**config.mk**
```make
export PLATFORM = asap7
export DESIGN_NAME = dram_arbiter
export DESIGN_NICKNAME = d
export VERILOG_FILES = /design/src/rtl/dram_arbiter.sv
export SDC_FILE = /design/constraint.sdc
export NUM_CORES = 1
export LEC_CHECK = 0
export ABC_AREA = 1
export BUFFER_PORTS_ARGS = -buffer_cell BUFx2_ASAP7_75t_R
export CAP_MARGIN = 30
export CORE_MARGIN = 0.5
export CORE_UTILIZATION = 46
export CORNER = TC
export CTS_BUF_LIST = BUFx16f_ASAP7_75t_R
export CTS_CLUSTER_DIAMETER = 10
export DETAILED_ROUTE_END_ITERATION = 16
export PLACE_DENSITY = 0.87
export SLEW_MARGIN = 5
export SYNTH_ARGS = -nofsm -noshare
export SYNTH_HDL_FRONTEND = slang
export SYNTH_SLANG_ARGS = --single-unit
```
**constraint.sdc**
```tcl
# times in ps, capacitances in fF
create_clock -name clk -period 334 [get_ports clk]
set_input_delay 100.2 -clock clk [delete_from_list [all_inputs] [get_ports clk]]
set_output_delay 100.2 -clock clk [all_outputs]
set_load 5 [all_outputs]
```
**src/rtl/dram_arbiter.sv**
```systemverilog
`default_nettype none
// ============================================================================
// Module   : dram_arbiter
// Brief    : Two-port round-robin arbiter and access sequencer for the
//            single-port, read-first, 1-cycle-latency data RAM. Emulates
//            byte-enable writes on the full-word RAM with a read-modify-write.
// Revision : 1.0 - initial release
// ============================================================================
module dram_arbiter #(
    parameter int DATA_W = 32,
    parameter int ADDR_W = 10
) (
    input  logic                  clk,
    input  logic                  aresetn,

    // Port 0 request / response
    input  logic                  i_req0_valid,
    output logic                  o_req0_ready,
    input  logic                  i_req0_wen,
    input  logic [ADDR_W-1:0]     i_req0_addr,
    input  logic [DATA_W/8-1:0]   i_req0_be,
    input  logic [DATA_W-1:0]     i_req0_data,
    output logic                  o_rsp0_valid,
    output logic [DATA_W-1:0]     o_rsp0_data,

    // Port 1 request / response
    input  logic                  i_req1_valid,
    output logic                  o_req1_ready,
    input  logic                  i_req1_wen,
    input  logic [ADDR_W-1:0]     i_req1_addr,
    input  logic [DATA_W/8-1:0]   i_req1_be,
    input  logic [DATA_W-1:0]     i_req1_data,
    output logic                  o_rsp1_valid,
    output logic [DATA_W-1:0]     o_rsp1_data,

    // RAM side
    output logic                  o_ram_en,
    output logic                  o_ram_wen,
    output logic [ADDR_W-1:0]     o_ram_addr,
    output logic [DATA_W-1:0]     o_ram_wdata,
    input  logic [DATA_W-1:0]     i_ram_rdata,

    output logic                  o_busy
);

    localparam int BE_W = DATA_W / 8;

    typedef enum logic [1:0] {
        IDLE  = 2'd0,
        ACC   = 2'd1,
        MERGE = 2'd2,
        RESP  = 2'd3
    } state_t;

    // ------------------------------------------------------------------
    // State and latched request
    // ------------------------------------------------------------------
    state_t              state_q, state_d;
    logic                ptr_q,   ptr_d;     // 0: port 0 preferred
    logic                owner_q, owner_d;   // port that owns the transaction
    logic                wen_q,   wen_d;
    logic [ADDR_W-1:0]   addr_q,  addr_d;
    logic [BE_W-1:0]     be_q,    be_d;
    logic [DATA_W-1:0]   data_q,  data_d;

    // Combinational helpers
    logic                w_gnt0;
    logic                w_gnt1;
    logic                w_idle;
    logic                w_be_full;
    logic                w_be_zero;
    logic [DATA_W-1:0]   w_merged;

    // Raw (ungated) outputs from the FSM
    logic                w_ram_en;
    logic                w_ram_wen;
    logic [ADDR_W-1:0]   w_ram_addr;
    logic [DATA_W-1:0]   w_ram_wdata;
    logic                w_rsp0_valid;
    logic                w_rsp1_valid;

    assign w_idle    = (state_q == IDLE);
    assign w_be_full = &be_q;
    assign w_be_zero = ~|be_q;

    // A lone requester always wins; on contention the pointer decides.
    assign w_gnt0 = i_req0_valid & (~i_req1_valid | ~ptr_q);
    assign w_gnt1 = i_req1_valid & (~i_req0_valid |  ptr_q);

    // Byte merge for partial writes: new bytes where enabled, old word elsewhere.
    genvar k;
    generate
        for (k = 0; k < BE_W; k++) begin : g_merge
            assign w_merged[8*k +: 8] = be_q[k] ? data_q[8*k +: 8]
                                                : i_ram_rdata[8*k +: 8];
        end
    endgenerate

    // State register and request latch, synchronous active-low reset.
    always_ff @(posedge clk) begin
        if (!aresetn) begin
            state_q <= IDLE;
            ptr_q   <= 1'b0;
            owner_q <= 1'b0;
            wen_q   <= 1'b0;
            addr_q  <= '0;
            be_q    <= '0;
            data_q  <= '0;
        end else begin
            state_q <= state_d;
            ptr_q   <= ptr_d;
            owner_q <= owner_d;
            wen_q   <= wen_d;
            addr_q  <= addr_d;
            be_q    <= be_d;
            data_q  <= data_d;
        end
    end

    // Next-state, request capture and RAM/response sequencing.
    always_comb begin
        state_d      = state_q;
        ptr_d        = ptr_q;
        owner_d      = owner_q;
        wen_d        = wen_q;
        addr_d       = addr_q;
        be_d         = be_q;
        data_d       = data_q;
        w_ram_en     = 1'b0;
        w_ram_wen    = 1'b0;
        w_ram_addr   = '0;
        w_ram_wdata  = '0;
        w_rsp0_valid = 1'b0;
        w_rsp1_valid = 1'b0;

        case (state_q)
            IDLE: begin
                if (w_gnt0 || w_gnt1) begin
                    state_d = ACC;
                    owner_d = w_gnt1;
                    ptr_d   = ~w_gnt1;     // hand priority to the other port
                    if (w_gnt1) begin
                        wen_d  = i_req1_wen;
                        addr_d = i_req1_addr;
                        be_d   = i_req1_be;
                        data_d = i_req1_data;
                    end else begin
                        wen_d  = i_req0_wen;
                        addr_d = i_req0_addr;
                        be_d   = i_req0_be;
                        data_d = i_req0_data;
                    end
                end
            end

            ACC: begin
                w_ram_en   = 1'b1;
                w_ram_addr = addr_q;
                // Full-word writes go straight in; everything else is a read.
                if (wen_q && w_be_full) begin
                    w_ram_wen   = 1'b1;
                    w_ram_wdata = data_q;
                end
                if (wen_q && !w_be_full && !w_be_zero) begin
                    state_d = MERGE;
                end else begin
                    state_d = RESP;
                end
            end

            MERGE: begin
                // Old word from the ACC read is on i_ram_rdata now.
                w_ram_en    = 1'b1;
                w_ram_wen   = 1'b1;
                w_ram_addr  = addr_q;
                w_ram_wdata = w_merged;
                state_d     = RESP;
            end

            RESP: begin
                w_rsp0_valid = ~owner_q;
                w_rsp1_valid =  owner_q;
                state_d      = IDLE;
            end

            default: begin
                state_d = IDLE;
            end
        endcase
    end

    // Handshake and RAM strobes are forced low while reset is held.
    assign o_req0_ready = aresetn & w_idle & w_gnt0;
    assign o_req1_ready = aresetn & w_idle & w_gnt1;
    assign o_ram_en     = aresetn & w_ram_en;
    assign o_ram_wen    = aresetn & w_ram_wen;
    assign o_ram_addr   = w_ram_addr;
    assign o_ram_wdata  = w_ram_wdata;
    assign o_rsp0_valid = aresetn & w_rsp0_valid;
    assign o_rsp1_valid = aresetn & w_rsp1_valid;
    assign o_rsp0_data  = i_ram_rdata;
    assign o_rsp1_data  = i_ram_rdata;
    assign o_busy       = ~w_idle;

endmodule
`default_nettype wire

```
# After elaboration in Yosys (flattened, before gate mapping)
# Index checks and enable logic that the tools add are counted.
# word_totals
register_bits,51
in_bits,130
wordCells,57
# classes
n_eq_ne,4
mux,19
bitwise_logic,17
reduce_logical,10
# op_table
operator,n
two-way mux 32 bit,2
one-hot mux 32 bit (2 select lines),1
two-way mux 8 bit,4
two-way mux 10 bit,2
bitwise AND 1 bit,9
one-hot mux 2 bit (4 select lines),1
two-way mux 1 bit,6
inverter 1 bit,6
"== test 2 bit, second input constant",2
two-way mux 4 bit,1
AND reduction 4 bit,1
OR reduction 4 bit,1
logical AND 1 bit,3
"== test 2 x 1 -> 1 bit, second input constant",1
logical NOT 2 bit,1
two-way mux 2 bit,1
"!= test 2 x 1 -> 1 bit, second input constant",1
OR 1 bit,2
one-hot mux 1 bit (2 select lines),1
AND reduction 2 bit,1
OR reduction 2 bit,1
logical NOT 1 bit,1
logical OR 1 bit,1

# Depth between registers and ports, before layout
# Gate-level depths: netlist of the first run.
# depth
depth_word,6
mapped_depth,8
depth_no_buf,5

# Worst setup path before layout of the first run
# OpenSTA, ideal clock, no wires.
# synth_path
path_kind,input to output
startpoint,input port i_req0_valid
endpoint,output port o_req1_ready
arrival_ps,255.3
required_time_ps,233.8
slack_ps,-21.5
stages,5
path_buffers,3
path_cell_list,BUFx2 -> NAND2x1 -> BUFx3 -> BUFx3 -> AND3x1
# synth_between
elab_chain_cells,4
# synth_rtl
element,line_no,rtl
start: declaration,17,"input logic i_req0_valid,"
inverter 1 bit,88,assign w_gnt1 = i_req1_valid & (~i_req0_valid | ptr_q);
OR 1 bit,88,
bitwise AND 1 bit,88,
bitwise AND 1 bit,194,assign o_req1_ready = aresetn & w_idle & w_gnt1;
end: declaration,28,"output logic o_req1_ready,"
# Every way passes these cells.

# Worst setup path in the final report of the first run
# layout_path
startpoint,register state_q[0]
endpoint,output port o_ram_addr[6]
# layout_between
elab_chain_cells,3
word_cells_on_any_way,4
# layout_rtl
element,line_no,rtl
start: declaration,58,"state_t state_q, state_d;"
start signal: assignment,110,state_q <= state_d;
== test 2 x 1 -> 1 bit / == test 2 bit (equally long branches),136,case (state_q)
OR reduction 2 bit (no source line) (*),--,
two-way mux 10 bit (*),136,
end: declaration,39,"output logic [ADDR_W-1:0] o_ram_addr,"
# Mark *: on every way between the ends. The rest lies on a longest branch, timed or not.

==> impl_metrics.yaml, run 1 <==
floorplan:
  core_area_um2: 161.0
  start_util_pct: 46.52
  io_pins: 243
  die_h_um: 13.76
  die_w_um: 13.76
  fp-row-count: 47
  die_area_um2: 189.4
worst_setup_path:
  r2r-start: "state_q[1]$_SDFFE_PN0P_"
  worstRegToRegCells: 7
  slowest_delay_ps: 56
  end_kind: "primary output"
  startpoint_type: "register"
  crit_cells: 4
  critical_path_class: "reg -> out"
  cpLargestDelayFamily: "buffers and inverters"
  path_buf_inv: 2
  cp.required_ps: 234
  crit_top_cell: "BUFx3"
  cp.arrival_ps: 238
  path_cells: "BUFx3 > XNOR2x2 > NOR2x1 > BUFx3"
  cp_max_fo: 12
  setup.worst_path.start: "state_q[0]$_SDFFE_PN0P_"
  cp_slowest_cell: "DFFHQNx1"
synthesis:
  ys_ff_latch: 51
  synth_warnings: 1
  synth_top_cell_by_area: "DFFHQNx1"
  yosysSeqAreaShare_pct: 19.85
  ys_async_sr_fraction_pct: 0
  synth_ff_type: "DFFHQNx1"
  netlist_instances: 713
  post-synth-top-count-cell: "INVx1"
  synthTopCellsByArea: "DFFHQNx1 (20%), AOI21x1 (15%), OAI21x1 (12%)"
  syn_area_um2: 74.91
  synth_nets: 843
  avgSynthCellArea_um2: 0.1051
  synth.distinct_cells: 23
  synthTopCellsByCount: "INVx1 (138), NAND2x1 (105), BUFx2 (104), AOI21x1 (96), OAI21x1 (80)"
  synth_top_cell_area_share_pct: 19.85
drt:
  routed_wl_um: 1729
  drc: 0
  wl_m3_um: 823
  wl_per_cell_um: 1.773
  viasPerCell: 6.487
  dr.pass1.iters: 4
  drt_iter0_markers: 48
  vias: 6325
  m4WireLength_um: 208
  routedLengthm2_um: 607
  antenna_left: 0
placement:
  dp_slack_ps: 13.67
  placedCellCount: 956
  dp_hpwl_um: 1291
  portBuffers: 242
  gp_congestion: 0.5547
final_layout:
  post-route-util_pct: 57.93
  syn_to_final_growth_pct: 24.52
  fin_cells: 975
  multi_input_area_um2: 45.20
  regArea_um2: 14.90
  antenna_cells: 0
  drive_gt1_share_pct: 36.10
  fill_cells: 873
  nNetsFinal: 1010
clock_network:
  root_buffer: "BUFx16f"
  cts_buffers: 5
  cts_tree: "built"
  clk_latency_ps: 42
  clock-sinks: 51
  path_clk_slew_ps: 12
  h-tree-depth: 2
  cts.path.max_buffers: 2
  hold_buffers: 0
sta:
  worst_pin_slew_ps: 171.8
  fin_hold_ws_ps: 71.76
  clock_skew_ps: 2.372
  grt_setup_unrepaired: "true"
  period_needed_ps: 338.4
  finalHoldViolCount: 0
  max_freq_mhz: 2955
  period_share_pct: 101.3
  drv_slew: 0
  post-route-worst-setup-slack_ps: -4.406
  max_slew_margin_pct: 46.32
  setup_viol: 44
  fin_setup_tns_ps: -123.3
hold_path:
  hold_start: "addr_q[4]$_SDFFE_PN0P_"
  hold_path_class: "reg -> reg"
  hold_path_depth: 2
power_and_ir_drop:
  power.density_nw_per_um2: 8104
  power.leakage_nw: 79.45
  peakVddDrop_mv: 3.049
run_status:
  violations: "negative setup slack"
  status: "complete, but fails checks"
global_route:
  grt_util_all_layers_pct: 11.25
  grt-ovfl-total: 0
  grt_pass1_vias: 6172
  grt_pass1_wl_um: 2794
  grt_max_degree: 49
flow_run:
  drv_cap: 0
[through the flow]
stage	area, um^2	power, W
detailed placement	89.01	0.0005648
global placement	89.01	0.0005622
CTS	92.76	0.0007532
floorplan	75.28	0.0005029
finish	93.28	0.0007559
global route	93.28	0.0007803
[placed cells by master (no fill, tap or decap)]
cell,n
OA21x2,2
NAND2x2,2
AO21x1,33
INVx2,9
AOI21x1,96
NOR2x2,1
BUFx6f,7
BUFx10,2
AND2x2,1
AND3x4,3
BUFx16f,5
OA211x2,1
OR4x1,1
OR2x2,10
NAND2x1,104
BUFx2,195
AOI211x1,47
BUFx3,75
DFFHQNx1,49
DFFHQNx2,2
NOR2x1,19
XNOR2x2,1
INVx1,132
BUFx12f,1
AND4x1,2
OAI21x1,80
INVx3,1
[report_power, final]
group	total (W)	leakage [nW]	switching [W]	internal [W]
registers	0.000229	11.5	0.0000157	0.000213
logic	0.000348	65.2	0.000222	0.000126
clock network	0.000179	2.74	0.0000727	0.000106
[sequential cells by signal (all words and copies together), names as in the netlist]
name     flops
ptr_q        1
state_q      2
owner_q      1
be_q         4
data_q      32
wen_q        1
addr_q      10
[metal layers]
layer / vias to the layer above / track usage (%) / share of wire (%)
M4: 147 / 3.900 / 12
M2: 3190 / 24.40 / 35
M6: 0 / 0 / 0
M1: 2529 / - / -
M3: 459 / 22.56 / 48
M7: - / 0 / 0
M5: 0 / 3.847 / 5.1
[cells by family after synthesis]
logic type	count (synthesis)	synth area share [%]
AOI/OAI and AO/OA	259	42.66
buffers and inverters	259	20.36
and+or+nand+nor	143	16.91
DFF	51	19.85
xor gates and xnor gates	1	0.2141
[final cells by class]
cell class | count | area share [%]
tap | 94 | 2.938
clock buffer | 5 | 1.719
sequential | 51 | 15.97
timing repair buffer | 280 | 24.09
inverter | 139 | 6.627
clock inverter | 3 | 0.2032
multi-input combinational | 403 | 48.45
[tightest hold or removal path, delay by kind of cell (launching register included)]
family / cells / cell delay, ps
AO/OA/AOI/OAI: 1 / 9
flip-flops: 1 / 52
AND/OR/NAND/NOR: 1 / 23
[final timing paths]
path,end,slack [ps]
max,o_ram_addr[6],-4
min,addr_q[4]$_SDFFE_PN0P_,72
max reg2reg,addr_q[9]$_SDFFE_PN0P_,68
min reg2reg,addr_q[4]$_SDFFE_PN0P_,72
[what timing repair did]
item,CTS,global route
resized for setup,63,4
cloned,1,0
endpoints found under the setup margin,45,48
pin swaps,2,5
setup buffers,6,4
(Power assumes the default switching activity.)
==> run 2, diff against run 1 <==
--- a/config.mk
+++ b/config.mk
@@ -8,6 +8,7 @@
 export ABC_AREA = 1
 export BUFFER_PORTS_ARGS = -buffer_cell BUFx2_ASAP7_75t_R
 export CAP_MARGIN = 30
+export CORE_ASPECT_RATIO = 1.25
 export CORE_MARGIN = 0.5
 export CORE_UTILIZATION = 46
 export CORNER = TC
@@ -15,6 +16,7 @@
 export CTS_CLUSTER_DIAMETER = 10
 export DETAILED_ROUTE_END_ITERATION = 16
 export PLACE_DENSITY = 0.87
+export REMOVE_ABC_BUFFERS = 1
 export SLEW_MARGIN = 5
 export SYNTH_ARGS = -nofsm -noshare
 export SYNTH_HDL_FRONTEND = slang
==> run 2 against run 1 <==
The run still ends with negative setup slack unresolved. Routed wire length is 3.5% higher. Critical path depth is 2 higher. Clock power hardly changed. Core utilization is 0.97 points higher. First-iteration DRC count is 29% higher. Combinational power hardly changed. Via count is 0.54% higher. Cell area is 0.52% higher. Worst hold slack worse by 0.13 ps. Largest power group unchanged. Sequential cell count stayed put. Global-route usage is 0.26 points higher.
==> impl_metrics.yaml, run 2 (synthesis results as in run 1) <==
sta:
  finalHoldViolCount: 0
  setup_viol: 35
  grt_setup_unrepaired: "true"
  post-route-worst-setup-slack_ps: -8.248
  max_freq_mhz: 2922
  period_share_pct: 102.5
  drv_slew: 0
  period_needed_ps: 342.2
  max_slew_margin_pct: 51.10
  clock_skew_ps: 2.262
  worst_pin_slew_ps: 156.5
worst_setup_path:
  cpLargestDelayFamily: "simple AND/OR/NAND/NOR gates"
  cp_slowest_cell: "DFFHQNx1"
  r2r_end: "addr_q[6]$_SDFFE_PN0P_"
  end_kind: "primary output"
  cp.required_ps: 234
  cp.arrival_ps: 242
  critical_path_class: "reg -> out"
  slowest_delay_ps: 59
  path_buf_inv: 2
  startpoint_type: "register"
  r2r-start: "state_q[1]$_SDFFE_PN0P_"
  worstRegToRegCells: 7
  cp_max_fo: 11
  ff2ff_setup_slack_ps: 58
  path_cells: "NOR2x1 > AND3x4 > NAND2x2 > BUFx6f > OAI21x1 > BUFx3"
power_and_ir_drop:
  peakVddDrop_mv: 3.344
  power.switching_w: 0.0003094
  seqPwrFrac_pct: 30.1
  intPower_w: 0.0004479
  p_comb_share_pct: 46.4
  power.density_nw_per_um2: 8077
  clock_power_share_pct: 23.5
  swShare_pct: 40.85
  power.leakage_nw: 79.82
clock_network:
  cts_tree: "built"
  cts.path.max_buffers: 2
  clock-sinks: 51
  cts_buffers: 5
  h-tree-depth: 2
  root_buffer: "BUFx16f"
  path_clk_slew_ps: 13
  clk_latency_ps: 41
  hold_buffers: 0
final_layout:
  reg_top3: "data_q: 32 flops, addr_q: 10 flops, be_q: 4 flops"
  final_cell_mix: "BUFx2 (196), INVx1 (134), NAND2x1 (104), AOI21x1 (96), OAI21x1 (80)"
  regMostFlops: "data_q"
  post-route-util_pct: 58.89
  largest_reg_flops: 32
  final_common_cell: "BUFx2"
  antenna_cells: 0
  fill_cells: 850
  drive_gt1_share_pct: 35.82
  syn_to_final_growth_pct: 25.17
  nNetsFinal: 1014
floorplan:
  die_area_um2: 189.5
  core_area_um2: 159.2
  fp-row-count: 52
  io_pins: 243
  start_util_pct: 47.05
  die_h_um: 15.27
  die_w_um: 12.41
hold_path:
  hold_path_end: "owner_q$_SDFFE_PN0P_"
  hold_path_depth: 2
  hold_start: "owner_q$_SDFFE_PN0P_"
  hold_path_class: "reg -> reg"
drt:
  drt_iter0_markers: 62
  m4WireLength_um: 187
  routedLengthm2_um: 566
  wl_per_cell_um: 1.809
  drc: 0
  dr.pass1.iters: 2
  wl_m3_um: 901
  antenna_left: 0
  routed_wl_um: 1789
  vias: 6359
  viasPerCell: 6.430
run_status:
  status: "complete, but fails checks"
  violations: "negative setup slack"
flow_run:
  drv_cap: 0
global_route:
  grt_util_all_layers_pct: 11.51
  grt_pass1_wl_um: 2790
  grt_max_degree: 49
  grt_pass1_vias: 6186
  grt-ovfl-total: 0
placement:
  portBuffers: 242
  gp_congestion: 0.5385
  dp_slack_ps: 21.06
  dp_hpwl_um: 1311
[run 2: power groups by stage]
| stage | Sequential [W] | Clock, W | Combinational, W |
|---|---|---|---|
| after floorplan | 0.000243 | 0 | 0.000206 |
| after global placement | 0.000232 | 0 | 0.000332 |
| after detailed placement | 0.000233 | 0 | 0.000334 |
| after CTS | 0.000228 | 0.000179 | 0.000348 |
| after global routing | 0.000229 | 0.000184 | 0.000368 |
| final | 0.000228 | 0.000178 | 0.000351 |
[run 2: per-stage QoR]
| step | power [W] | cells | hold slack [ps] | area [um^2] | setup TNS, ps |
|---|---|---|---|---|---|
| floorplan | 0.0004484 | 593 | 68.55 | 65.76 | -17346 |
| CTS | 0.0007557 | 983 | 71.56 | 93.21 | -216.2 |
| global route | 0.0007807 | 989 | 74.28 | 93.76 | -515.6 |
| detailed placement | 0.0005671 | 968 | 70.89 | 89.59 | 0 |
| global placement | 0.0005641 | 968 | 71.15 | 89.59 | 0 |
| finish | 0.0007573 | 989 | 71.63 | 93.76 | -148.7 |
[run 2: worst max path at each step]
stage / startpoint / end / slack [ps] / cells past startpoint
finish: be_q[3]$_SDFFE_PN0P_ / o_ram_wdata[13] / -8 / 6
global route: state_q[0]$_SDFFE_PN0P_ / o_ram_wdata[4] / -15 / 6
CTS: be_q[0]$_SDFFE_PN0P_ / o_ram_wdata[13] / -9 / 6
detailed placement: state_q[0]$_SDFFE_PN0P_ / o_ram_wdata[31] / 21 / 6
global placement: aresetn / o_req0_ready / 22 / 5
floorplan: ptr_q$_SDFFE_PN0P_ / o_req1_ready / -327 / 2
[run 2: cell type report]
cell class                 count  area, um^2  area share [%]
tap                          104       3.033           3.234
clock inverter                 3      0.1895          0.2021
sequential                    51       14.89           15.88
timing repair buffer         284       22.92           24.44
multi-input combinational    403       44.96           47.96
inverter                     139       6.167           6.578
clock buffer                   5       1.604           1.710
[run 2: repair_timing]
action	in CTS	in global routing
pin swaps	2	3
endpoints found under the setup margin	37	47
setup buffers	4	6
gates cloned	3	0
resized for setup	62	2
[run 2: worst reg2reg max path, stage by stage, from the launching register on]
cell      delay (ps)
DFFHQNx1          64
BUFx3             30
NAND2x2           15
BUFx3             23
NOR2x2            16
BUFx10            37
OR2x2             63
AOI21x1           12
[run 2: metal layers]
metal | part of all wire [%] | GRT usage, %
M7 | 0 | 0
M4 | 10 | 2.874
M2 | 32 | 23.39
M3 | 50 | 24.73
M6 | 0 | 0
M5 | 7.4 | 4.813
